===== src/rtl/uart_rx_core.sv =====
// uart_rx_core: oversampled UART receiver with single-word holding register.
// One clock domain (clk_25mhz). The line is synchronized, a falling edge arms
// the receiver, and each bit is sampled once at its midpoint by a down-counter.
// Optional build macro: UART_RX_PARITY_EN adds an even-parity bit after the
// data bits and an extra parity_error output pulse.
`timescale 1ns/1ps

module uart_rx_core #(
   parameter int CLKS_PER_BIT = 217,
   parameter int DATA_BITS    = 8
) (
   input  logic                 clk_25mhz,
   input  logic                 reset,
   input  logic                 rx_data,
   input  logic                 rd_ack,
   output logic [DATA_BITS-1:0] data_out,
   output logic                 data_valid,
   output logic                 frame_error,
`ifdef UART_RX_PARITY_EN
   output logic                 parity_error,
`endif
   output logic                 overrun,
   output logic                 sample_tick,
   output logic                 busy
);

   localparam int CNT_W = $clog2(CLKS_PER_BIT);
   localparam int IDX_W = $clog2(DATA_BITS);

   // First sample lands mid start bit; later samples are a full bit apart.
   localparam logic [CNT_W-1:0] HALF_LOAD = CNT_W'(CLKS_PER_BIT / 2 - 1);
   localparam logic [CNT_W-1:0] BIT_LOAD  = CNT_W'(CLKS_PER_BIT - 1);
   localparam logic [IDX_W-1:0] LAST_IDX  = IDX_W'(DATA_BITS - 1);

`ifdef UART_RX_PARITY_EN
   typedef enum logic [2:0] {
      IDLE   = 3'd0,
      START  = 3'd1,
      DATA   = 3'd2,
      PARITY = 3'd3,
      STOP   = 3'd4
   } state_t;
`else
   typedef enum logic [2:0] {
      IDLE   = 3'd0,
      START  = 3'd1,
      DATA   = 3'd2,
      STOP   = 3'd4
   } state_t;
`endif

   state_t               state;
   logic [CNT_W-1:0]     cnt;
   logic [IDX_W-1:0]     idx;
   logic [DATA_BITS-1:0] shreg;
`ifdef UART_RX_PARITY_EN
   logic                 par_bit;
`endif

   logic sync1;
   logic rxs;
   logic rxs_d;
   logic fall;

`ifdef UART_RX_PARITY_EN
   // Even parity: data plus parity bit must carry an even number of ones.
   function automatic logic odd_weight(input logic [DATA_BITS-1:0] word,
                                       input logic pbit);
      return ^{word, pbit};
   endfunction
`endif

   // Two-flop synchronizer plus one delayed copy for edge detection; idle high.
   always_ff @(posedge clk_25mhz or posedge reset) begin
      if (reset) begin
         sync1 <= 1'b1;
         rxs   <= 1'b1;
         rxs_d <= 1'b1;
      end else begin
         sync1 <= rx_data;
         rxs   <= sync1;
         rxs_d <= rxs;
      end
   end

   // A held-low line never looks like a new edge, so no retrigger after a bad stop.
   assign fall = rxs_d & ~rxs;

   // Receive FSM with registered outputs and the consumer handshake.
   always_ff @(posedge clk_25mhz or posedge reset) begin
      if (reset) begin
         state        <= IDLE;
         cnt          <= '0;
         idx          <= '0;
         shreg        <= '0;
         data_out     <= '0;
         data_valid   <= 1'b0;
         frame_error  <= 1'b0;
         overrun      <= 1'b0;
         sample_tick  <= 1'b0;
         busy         <= 1'b0;
`ifdef UART_RX_PARITY_EN
         par_bit      <= 1'b0;
         parity_error <= 1'b0;
`endif
      end else begin
         sample_tick <= 1'b0;
         frame_error <= 1'b0;
`ifdef UART_RX_PARITY_EN
         parity_error <= 1'b0;
`endif
         // Ack consumes the held word; a good frame landing on the same edge
         // overrides data_valid below and sees the word as consumed.
         if (rd_ack && data_valid) begin
            data_valid <= 1'b0;
            overrun    <= 1'b0;
         end

         case (state)
            IDLE: begin
               if (fall) begin
                  state <= START;
                  cnt   <= HALF_LOAD;
                  busy  <= 1'b1;
               end
            end

            START: begin
               if (cnt == '0) begin
                  sample_tick <= 1'b1;
                  if (!rxs) begin
                     state <= DATA;
                     cnt   <= BIT_LOAD;
                     idx   <= '0;
                  end else begin
                     // Glitch: line was high again at mid start bit.
                     state <= IDLE;
                     busy  <= 1'b0;
                  end
               end else begin
                  cnt <= cnt - 1'b1;
               end
            end

            DATA: begin
               if (cnt == '0) begin
                  sample_tick <= 1'b1;
                  cnt         <= BIT_LOAD;
                  shreg       <= {rxs, shreg[DATA_BITS-1:1]};
                  if (idx == LAST_IDX) begin
`ifdef UART_RX_PARITY_EN
                     state <= PARITY;
`else
                     state <= STOP;
`endif
                  end else begin
                     idx <= idx + 1'b1;
                  end
               end else begin
                  cnt <= cnt - 1'b1;
               end
            end

`ifdef UART_RX_PARITY_EN
            PARITY: begin
               if (cnt == '0) begin
                  sample_tick <= 1'b1;
                  cnt         <= BIT_LOAD;
                  par_bit     <= rxs;
                  state       <= STOP;
               end else begin
                  cnt <= cnt - 1'b1;
               end
            end
`endif

            STOP: begin
               if (cnt == '0) begin
                  sample_tick <= 1'b1;
                  state       <= IDLE;
                  busy        <= 1'b0;
                  if (!rxs) begin
                     frame_error <= 1'b1;
                  end
`ifdef UART_RX_PARITY_EN
                  if (odd_weight(shreg, par_bit)) begin
                     parity_error <= 1'b1;
                  end
                  if (rxs && !odd_weight(shreg, par_bit)) begin
`else
                  if (rxs) begin
`endif
                     data_out   <= shreg;
                     data_valid <= 1'b1;
                     // Word lost only if the previous one is still unread.
                     overrun    <= data_valid & ~rd_ack;
                  end
               end else begin
                  cnt <= cnt - 1'b1;
               end
            end

            default: begin
               state <= IDLE;
               busy  <= 1'b0;
            end
         endcase
      end
   end

endmodule


===== config.mk =====
export PLATFORM = ihp-sg13g2
export DESIGN_NAME = uart_rx_core
export DESIGN_NICKNAME = d
export VERILOG_FILES = /design/src/rtl/uart_rx_core.sv
export SDC_FILE = /design/constraint.sdc
export NUM_CORES = 1
export LEC_CHECK = 0
export BUFFER_PORTS_ARGS = -buffer_cell sg13g2_buf_2
export CORE_ASPECT_RATIO = 0.9
export CORE_MARGIN = 22
export CORE_UTILIZATION = 45
export DETAILED_ROUTE_END_ITERATION = 6
export PLACE_DENSITY = 0.65
export SLEW_MARGIN = 5
export SYNTH_ARGS = -nofsm -noshare
export SYNTH_HDL_FRONTEND = slang
export SYNTH_SLANG_ARGS = --single-unit

===== constraint.sdc =====
create_clock -name clk_25mhz -period 1.49 [get_ports clk_25mhz]
set_input_delay 0.0745 -clock clk_25mhz [delete_from_list [all_inputs] [get_ports clk_25mhz]]
set_output_delay 0.0745 -clock clk_25mhz [all_outputs]
set_load 0.02 [all_outputs]

===== ihp-sg13g2_excerpts/config.mk =====
# Excerpt of ihp-sg13g2/config.mk
# A value set with ?= is a default, which the design's own settings replace.
export DONT_USE_CELLS += \
sg13g2_lgcp_1 \
sg13g2_sighold \
sg13g2_slgcp_1 \
sg13g2_dfrbp_2
export IO_PLACER_V ?= Metal2
export IO_PLACER_H ?= Metal3
export CORE_MARGIN ?= 17.5
export PLACE_DENSITY ?= 0.65
export MIN_ROUTING_LAYER    ?= Metal2
export MAX_ROUTING_LAYER    ?= Metal5

===== ihp-sg13g2_excerpts/tech.lef =====
# Excerpt of ihp-sg13g2/lef/sg13g2_tech.lef
LAYER Metal2
  TYPE ROUTING ;
  DIRECTION VERTICAL ;
  PITCH 0.48 ;
  WIDTH 0.20 ;
END Metal2
LAYER Metal3
  TYPE ROUTING ;
  DIRECTION HORIZONTAL ;
  PITCH 0.42 ;
  WIDTH 0.20 ;
END Metal3
LAYER Metal4
  TYPE ROUTING ;
  DIRECTION VERTICAL ;
  PITCH 0.48 ;
  WIDTH 0.20 ;
END Metal4
LAYER Metal5
  TYPE ROUTING ;
  DIRECTION HORIZONTAL ;
  PITCH 0.42 ;
  WIDTH 0.20 ;
END Metal5
# Excerpt of ihp-sg13g2/lef/sg13g2_stdcell.lef
SITE CoreSite
  CLASS CORE ;
  SIZE 0.48 BY 3.78 ;
END CoreSite

===== ihp-sg13g2_excerpts/setRC.tcl =====
# Excerpt of ihp-sg13g2/setRC.tcl
# Resistance in kohm and capacitance in pF, per um of wire. Final timing uses extracted values instead.
set_layer_rc -layer Metal2 -resistance 2.53519E-03 -capacitance 1.69121E-04
set_layer_rc -layer Metal3 -resistance 1.54329E-03 -capacitance 1.82832E-04
set_layer_rc -layer Metal4 -resistance 6.31424E-04 -capacitance 1.66454E-04
set_layer_rc -layer Metal5 -resistance 6.84051E-04 -capacitance 8.57431E-05
set_wire_rc -signal -resistance 2.07259E-03 -capacitance 1.73072E-04
set_wire_rc -clock -resistance 2.48603E-03 -capacitance 1.44812E-04

===== ihp-sg13g2_excerpts/cells.lib =====
/* Parts of the Liberty data used for synthesis and timing (excerpt, values as in the source).
   Cells: for some kinds of gate, the type with the most instances after synthesis. Some cells of
   the worst setup path after synthesis are included. Delay tables are given for some arcs of that
   path. Where several tables fit an arc's edges, the slowest sets its delay; tables that set no
   delay on this path are left out. The other tables are samples, cut to their first index points.
   Other cells, attributes and tables are omitted. */
/* ihp-sg13g2/lib/sg13g2_stdcell_typ_1p20V_25C.lib */
library (sg13g2_stdcell_typ_1p20V_25C) {
  delay_model : table_lookup;
  capacitive_load_unit (1,pf);
  leakage_power_unit : "1pW";
  time_unit : "1ns";
  voltage_unit : "1V";
  nom_temperature : 25;
  nom_voltage : 1.2;
  operating_conditions (sg13g2_stdcell_typ_1p20V_25C) {
    process : 1;
    temperature : 25;
    voltage : 1.2;
  }
  power_lut_template (POWER_7x7ds1) {
    variable_1 : input_transition_time;
    variable_2 : total_output_net_capacitance;
  }
  lu_table_template (TIMING_DELAY_7x7ds1) {
    variable_1 : input_net_transition;
    variable_2 : total_output_net_capacitance;
  }
  power_lut_template (passive_POWER_7x1ds1) {
    variable_1 : input_transition_time;
  }
  cell (sg13g2_and2_1) {
    area : 9.072;
    pin (X) {
      direction : "output";
      function : "(A*B)";
      max_capacitance : 0.3;
      timing () {
        related_pin : "B";
        timing_sense : positive_unate;
        timing_type : combinational;
        cell_fall (TIMING_DELAY_7x7ds1) {
          index_1 ("0.0186, 0.0966, 0.174, 0.3294, 0.6408, 1.263, 2.5074");
          index_2 ("0.001, 0.0234, 0.039, 0.0648, 0.108, 0.18, 0.3");
          values ( \
            "0.0614448, 0.117965, 0.153018, 0.210706, 0.306659, 0.466508, 0.732921", \
            "0.0973659, 0.155017, 0.190214, 0.247848, 0.344, 0.503835, 0.770086", \
            "0.120862, 0.179861, 0.215178, 0.272913, 0.36892, 0.528953, 0.795142", \
            "0.154212, 0.216689, 0.252002, 0.309939, 0.406068, 0.566132, 0.832455", \
            "0.199945, 0.269128, 0.304506, 0.362277, 0.458214, 0.618285, 0.88465", \
            "0.256306, 0.336777, 0.373573, 0.431159, 0.526749, 0.68673, 0.952606", \
            "0.325908, 0.424188, 0.463893, 0.524454, 0.62005, 0.77953, 1.04597" \
          );
        }
      }
    }
    pin (A) {
      direction : "input";
      capacitance : 0.00254256;
      rise_capacitance : 0.00254437;
      fall_capacitance : 0.00254074;
    }
    pin (B) {
      direction : "input";
      capacitance : 0.00253612;
      rise_capacitance : 0.0025895;
      fall_capacitance : 0.00248274;
    }
  }
  cell (sg13g2_dfrbpq_1) {
    area : 48.9888;
    cell_leakage_power : 510.516;
    pin (Q) {
      direction : "output";
      function : "IQ";
      max_capacitance : 0.3;
      timing () {
        related_pin : "CLK";
        timing_sense : non_unate;
        timing_type : rising_edge;
        cell_fall (TIMING_DELAY_7x7ds1) {
          index_1 ("0.0186, 0.0966, 0.174, 0.3294, 0.6408, 1.263, 2.5074");
          index_2 ("0.001, 0.0234, 0.039, 0.0648, 0.108, 0.18, 0.3");
          values ( \
            "0.154285, 0.209118, 0.243731, 0.300859, 0.396453, 0.555453, 0.820278", \
            "0.191894, 0.246853, 0.281603, 0.338701, 0.434144, 0.593605, 0.857955", \
            "0.217177, 0.272107, 0.306819, 0.363899, 0.459339, 0.618299, 0.883161", \
            "0.253708, 0.308658, 0.343414, 0.400468, 0.495945, 0.654813, 0.919667", \
            "0.304544, 0.359502, 0.394272, 0.451322, 0.546755, 0.705678, 0.97054", \
            "0.373717, 0.428682, 0.463415, 0.520528, 0.615938, 0.774976, 1.03977", \
            "0.460282, 0.51517, 0.549932, 0.607023, 0.702482, 0.861511, 1.12629" \
          );
        }
      }
    }
    pin (CLK) {
      direction : "input";
      capacitance : 0.00276968;
      rise_capacitance : 0.00296935;
      fall_capacitance : 0.00253673;
      internal_power () {
        rise_power (passive_POWER_7x1ds1) {
          index_1 ("0.0186, 0.0966, 0.174");
          values ( \
            "0.0110468, 0.0106605, 0.0106869" \
          );
        }
      }
    }
    pin (D) {
      direction : "input";
      capacitance : 0.00141962;
      rise_capacitance : 0.00140953;
      fall_capacitance : 0.00142972;
    }
    pin (RESET_B) {
      direction : "input";
      capacitance : 0.00508666;
      rise_capacitance : 0.00509659;
      fall_capacitance : 0.00507838;
    }
    ff (IQ,IQN) {
      clear : "RESET_B'";
      clocked_on : "CLK";
      next_state : "D";
    }
  }
  cell (sg13g2_mux2_1) {
    area : 18.144;
    cell_leakage_power : 246.339;
    pin (X) {
      direction : "output";
      function : "(!S*A0)+(S*A1)";
      max_capacitance : 0.3;
      timing () {
        related_pin : "S";
        timing_sense : negative_unate;
        timing_type : combinational;
        when : "(A0 * !A1)";
        cell_fall (TIMING_DELAY_7x7ds1) {
          index_1 ("0.0186, 0.0966, 0.174, 0.3294, 0.6408, 1.263, 2.5074");
          index_2 ("0.001, 0.0234, 0.039, 0.0648, 0.108, 0.18, 0.3");
          values ( \
            "0.138607, 0.204684, 0.240811, 0.299048, 0.395457, 0.555442, 0.821987", \
            "0.171992, 0.237997, 0.274246, 0.332492, 0.428918, 0.58914, 0.855724", \
            "0.193266, 0.259153, 0.295551, 0.353757, 0.450214, 0.610351, 0.876965", \
            "0.223782, 0.289763, 0.326061, 0.384371, 0.480781, 0.640974, 0.90745", \
            "0.268417, 0.334422, 0.370815, 0.429111, 0.525507, 0.685743, 0.952196", \
            "0.330238, 0.396961, 0.433315, 0.491585, 0.588106, 0.748273, 1.01484", \
            "0.412935, 0.481315, 0.517845, 0.576458, 0.672935, 0.833431, 1.0999" \
          );
        }
      }
      internal_power () {
        related_pin : "S";
        rise_power (POWER_7x7ds1) {
          index_1 ("0.0186, 0.0966, 0.174");
          index_2 ("0.001, 0.0234, 0.039");
          values ( \
            "0.00907677, 0.00945737, 0.00948487", \
            "0.00898543, 0.00934673, 0.00940513", \
            "0.00895423, 0.00924473, 0.00930633" \
          );
        }
      }
    }
    pin (A0) {
      direction : "input";
      capacitance : 0.00278055;
      rise_capacitance : 0.00282301;
      fall_capacitance : 0.00273808;
    }
    pin (A1) {
      direction : "input";
      capacitance : 0.00288461;
      rise_capacitance : 0.0029269;
      fall_capacitance : 0.00284232;
    }
    pin (S) {
      direction : "input";
      capacitance : 0.00505031;
      rise_capacitance : 0.00509659;
      fall_capacitance : 0.00500403;
    }
  }
  cell (sg13g2_nor2_1) {
    area : 7.2576;
    cell_leakage_power : 82.9235;
    pin (Y) {
      direction : "output";
      function : "!(A+B)";
      max_capacitance : 0.3;
    }
    pin (A) {
      direction : "input";
      capacitance : 0.00304068;
      rise_capacitance : 0.00301218;
      fall_capacitance : 0.00306918;
    }
    pin (B) {
      direction : "input";
      capacitance : 0.00291906;
      rise_capacitance : 0.00299277;
      fall_capacitance : 0.00284534;
    }
  }
  cell (sg13g2_o21ai_1) {
    area : 9.072;
    cell_leakage_power : 126.64;
    pin (Y) {
      direction : "output";
      function : "!((A1+A2)*B1)";
      max_capacitance : 0.3;
    }
    pin (A1) {
      direction : "input";
      capacitance : 0.00337155;
      rise_capacitance : 0.00346418;
      fall_capacitance : 0.00327892;
    }
    pin (A2) {
      direction : "input";
      capacitance : 0.0033406;
      rise_capacitance : 0.00352754;
      fall_capacitance : 0.00315366;
    }
    pin (B1) {
      direction : "input";
      capacitance : 0.00320963;
      rise_capacitance : 0.00329962;
      fall_capacitance : 0.00311964;
    }
  }
}

======== Yosys cells after proc, flatten, opt, wreduce, memory -nomap -nowiden ========
Index checks and enable logic that the tools add are counted.
storage, ports and cells
  flip-flop bits (word level) ............. 38
  output and inout port bits .............. 13
  word-level logic and storage cells ...... 82
operators by class
  $add $sub $neg .......................... 2
  equality and inequality tests ........... 14
  muxes and demuxes ....................... 36
  bitwise operators ....................... 5
  reduce and logical (&&, ||, !) cells .... 12
operator list
  operator             number
  $mux 8               5
  $pmux 8 s4           1
  $mux 3               9
  $ne 2x2->1 const B   9
  $mux 1               17
  $reduce_and 5->1     3
  $pmux 3 s4           1
  $logic_not 8->1      1
  $sub 8x1->8 const B  1
  $eq 3x3->1 const B   2
  $pmux 3 s2           1
  $pmux 1 s4           1
  $reduce_and 4->1     1
  $reduce_bool 4->1    1
  $add 3x1->3 const B  1
  $eq 3x1->1 const B   1
  $eq 3x2->1 const B   1
  $logic_not 3->1      1
  $ne 3x3->1 const B   1
  $not 1->1            3
  $reduce_and 3->1     1
  $reduce_or 3->1      1
  $and 1x1->1          2
  $mux 2               1
  3 further kinds      3

======== Longest topological paths before layout ========
  word-level depth ........................ 5
  gate-level depth with buffers ........... 7
  mapped depth without buffers ............ 5

======== Worst setup path after synthesis ========
Ideal clock, no wire load.
  path type ............................... reg-to-reg
  start ................................... register cnt[0]
  end ..................................... register overrun
  library setup time ...................... 0.117 ns
  arrival ................................. 0.991 ns
  slack ................................... 0.382 ns
  stages on the path, launching flop included .. 7
  buffers on the path ..................... 1
  cells stage by stage .................... dfrbpq_1 > nor3_2 > nand3b_1 > nor3_1 > buf_4 > mux2_1 > and2_1
between the ends
  word-level cells in the longest chain between the ends .. 3
RTL lines
  element                 RTL line  source
  from (decl)             53        logic [CNT_W-1:0] cnt;
  from (signal assigned)  141       cnt <= cnt - 1'b1;
  from (signal assigned)  160       cnt <= cnt - 1'b1;
  from (signal assigned)  199       cnt <= cnt - 1'b1;
  $logic_not 8->1         178       if (cnt == '0) begin
  $mux 1                  178
  $mux 1                  119       case (state)
  to (signal assigned)    196       overrun <= data_valid & ~rd_ack;
  to (decl)               22        output logic overrun,
Every way passes these cells.
A chain may end at the register's enable or synchronous reset.

======== Worst setup path in the final report ========
  start ................................... register cnt[6]
  end ..................................... register shreg[1]
between the ends
  word-level cells in the longest chain between the ends .. 2
RTL lines
  element                     RTL line  source
  $logic_not 8->1             146       if (cnt == '0) begin
  $reduce_and 2->1 (no line)  -
  to (signal assigned)        149       shreg <= {rxs, shreg[DATA_BITS-1:1]};
  to (decl)                   55        logic [DATA_BITS-1:0] shreg;
Every way passes these cells.

======== Use of the excerpt's cells after synthesis ========
instances and area
  cell type                      number  area (um2)
  dfrbpq_1                       38      1,861.6
  o21ai_1                        21      190.5
  mux2_1                         17      308.4
  nor2_1                         13      94.3
  and2_1                         1       9.1
  types not in the excerpt (19)  71      685.7
  total                          161     3,149.6

======== Worst setup path after synthesis, arc by arc ========
Ideal clock, no wire load.
start of the path
  path type ............................... reg-to-reg
  clock arrival at the launching flip-flop .. 0.0000 ns
arcs
  cell type  timing arc  edges       input transition (ns)  output load (pF)  arc delay (ns)  arrival at the output (ns)
  dfrbpq_1   CLK->Q      rise->fall  0.0000                 0.0178            0.1865          0.1865
  nor3_2     A->Y        fall->rise  0.0628                 0.0188            0.1641          0.3506
  nand3b_1   C->Y        rise->fall  0.1533                 0.0066            0.1345          0.4850
  nor3_1     B->Y        fall->rise  0.0898                 0.0039            0.1201          0.6052
  buf_4      A->X        rise->rise  0.0986                 0.0481            0.1525          0.7576
  mux2_1     S->X        rise->fall  0.0659                 0.0025            0.1632          0.9208
  and2_1     B->X        fall->fall  0.0355                 0.0014            0.0703          0.9911
end of the path
  arrival ................................. 0.9911 ns
  data required time ...................... 1.3733 ns
  slack ................................... 0.3822 ns

==> summary.md <==
| Metric | Value |
|---|---|
| First-pass GRT wire length | between 7000 and 8000 um |
| Max-fanout violation count | 0 |
| Drc violations | 0 |
| Critical Path End Type | flop |
| Most frequent cells in the layout | dfrbpq_1 (38), o21ai_1 (21), buf_2 (19) |
| CP Class | flop to flop |
| RePlAce Congestion | 0.473 |
| Layout cell share with drive strength beyond 1 | 0.150 |
| Initial antenna violation count | 0 |
| Max Root-Sink Buffers | 2 |
| Clock latency on the worst-skew pair | ~220 ps |
| Ant diodes | 0 |
| I/O Pins | 17 |
| Hold path depth | 3 |
| Tcrit/Tclk final | 0.875 |
| Hold violation count in the final report | 0 |
| Die height | ~120 um |
| Worst-Margin Slew | 326 ps |
| Cell count after synthesis | roughly 160 |
| Leading cell type in the layout, fill and taps excluded | dfrbpq_1 |
| Slew headroom | 0.870 |
| Hold Path Sink | overrun |
| Die span in x | around 130 um |
| MaxCap Viol Count | 0 |
| Post-Syn Area per Cell | approximately 20 um2 |
| Hpwl dp | roughly 3600 um |
| Setup Fix Bufs, Post-CTS | 0 |
| Pre-CTS setup slack | around 190 ps |
| Tot Pwr | ~2300 uW |
| R2r setup slk | roughly 190 ps |
| Maximum VDD drop | ~2.8 mV |
| Worst-path fanout max | 8 |
| Maximum clock rate | approximately 770 MHz |
| # port buffers | 16 |
| Cell Rows | 20 |
| Synth cell types | 24 |
| RR Endpoint | shreg[1] |
| Cell taking the most area after synthesis | dfrbpq_1 |
| Clk sinks | 38 |
| CP required | 1590 ps |
| First-pass DRT Iterations | 4 |
| Synthesized area | around 0.0031 mm2 |
| Final nets | just over 200 |
| Final Setup Violations | 0 |
| Top cells by area, synth | dfrbpq_1 (59%), mux2_1 (9.8%), o21ai_1 (6.0%) |
| GRT overflow | 0 |
| Num CTS Buffers | 9 |
| #FFs+latches synth | 38 |
| Crit path launch type | flop |
| Worst r2r src | cnt[6] |
| Root Buffer | buf_4 |
| Min-delay src | rd_ack |
| Pwr dens | approximately 660 mW/mm2 |
| DRT antenna net count | 0 |
| Core area | ~0.0066 mm2 |
| Post-CTS Resized | 0 |
| RSZ-0062 raised after global routing | false |
| Largest net degree at the start of global routing | 9 |
| Syn_nets | around 170 |
| Initial DRC Count | slightly below 80 |
| Worst reg2reg path depth | 6 |
| Starting Density | 0.474 |
| Worst Path Arrival | about 1400 ps |
| Final min period | about 1300 ps |
| Hold Path Class | primary input to flop |
| Setup TNS | 0 ps |
| TAP cells | 0 |
| Hold Buf Count CTS | 1 |
| Full die area | 0.0163 mm2 |
| Wire length per cell | approximately 24 um |
| Status | finished clean |
| CTS tree | built |
| Vias per std cell | 6.12 |
| Top cell type's share of synthesized area | 0.591 |
| Pins Over Slew Limit | 0 |
| Vias in the first global route | around 1.3k |
| Clock transition at path regs | roughly 40 ps |
| Gr usage total | 0.0430 |
| CTS H-tree lvls | 3 |
| Routed WL | 4700 um |
| Leak | about 0.21 uW |
| Worst setup margin | between 150 and 200 ps |
| Syn-to-layout area delta | 11.3% |
| Synthesis Warnings | 1 |
| Via count | between 1k and 1.5k |
| Post-synthesis sequential area ratio | 0.591 |
| Clock Skew | approximately 2.9 ps |
[worst max-delay path by stage]
stage / startpoint / endpoint / slack [ps] / cells after the start
6_report: cnt[6] / shreg[1] / 190 / 6
2_1_floorplan: cnt[0] / overrun / 380 / 6
3_3_place_gp: cnt[6] / shreg[6] / 250 / 6
5_1_grt: cnt[6] / cnt[5] / 90 / 6
4_1_cts: cnt[6] / shreg[6] / 180 / 6
3_5_place_dp: cnt[6] / shreg[4] / 190 / 6
[sequential cells by signal (all words and copies together) (netlist names), 3 cells and up]
name / cells
cnt: 8
data_out: 8
shreg: 8
idx: 3
state: 3
[per-layer routing]
metal	share of wire	wire length (um)	up-vias	GRT usage
Metal5	0	0	-	0
Metal4	0.010	47	0	0
Metal2	0.57	2680	545	0.119
Metal1	-	-	668	-
Metal3	0.42	1970	10	0.0603
[power breakdown]
part / switching (uW) / internal, uW / total, uW
Combinational: 182 / 128 / 311
Sequential: 59.0 / 1510 / 1570
Clock: 222 / 225 / 447
Total: 463 / 1870 / 2330
[Yosys cell counts, drive strengths merged]
cell	n
dfrbpq	38
o21ai	21
mux2	17
nor2	13
buf	8
inv	8
nand2	8
nand2b	8
a21oi	7
nor3	6
a21o	5
nand3	5
a22oi	4
nor2b	4
nand3b	3
or3	2
and2	1
and4	1
or2	1
xnor2	1
[final cells by class]
class / instances / area [um2]
fill: 374 / 3140
sequential: 38 / 1860
clock buffer: 9 / 131
clock inverter: 2 / 10.9
timing repair buffer: 36 / 305
inverter: 8 / 43.5
multi-input combinational: 107 / 1150
[per-stage QoR]
step | util | area, um2 | hold slack [ps] | instances
after global placement | 0.504 | 3350 | 183 | 188
after global routing | 0.528 | 3510 | 42.0 | 200
after detailed placement | 0.504 | 3350 | 185 | 188
final | 0.528 | 3510 | 55.7 | 200
after floorplan | - | 3150 | 125 | 161
after CTS | 0.528 | 3510 | 49.1 | 200
[cell families after synthesis]
| group | synth area share |
|---|---|
| muxes | 0.0979 |
| AOI/OAI and AO/OA | 0.116 |
| xor gates and xnor gates | 0.00461 |
| buffers and inverters | 0.0426 |
| DFF | 0.591 |
| and+or+nand+nor | 0.147 |
[worst max-delay path, cell delays in order, from the launching register on]
cell and delay, ps:
dfrbpq_1 210, or3_1 180, nand3b_1 170, buf_1 160, nand2b_1 150, buf_2 160
mux2_1 150
Power figures use the tool's default switching activity.
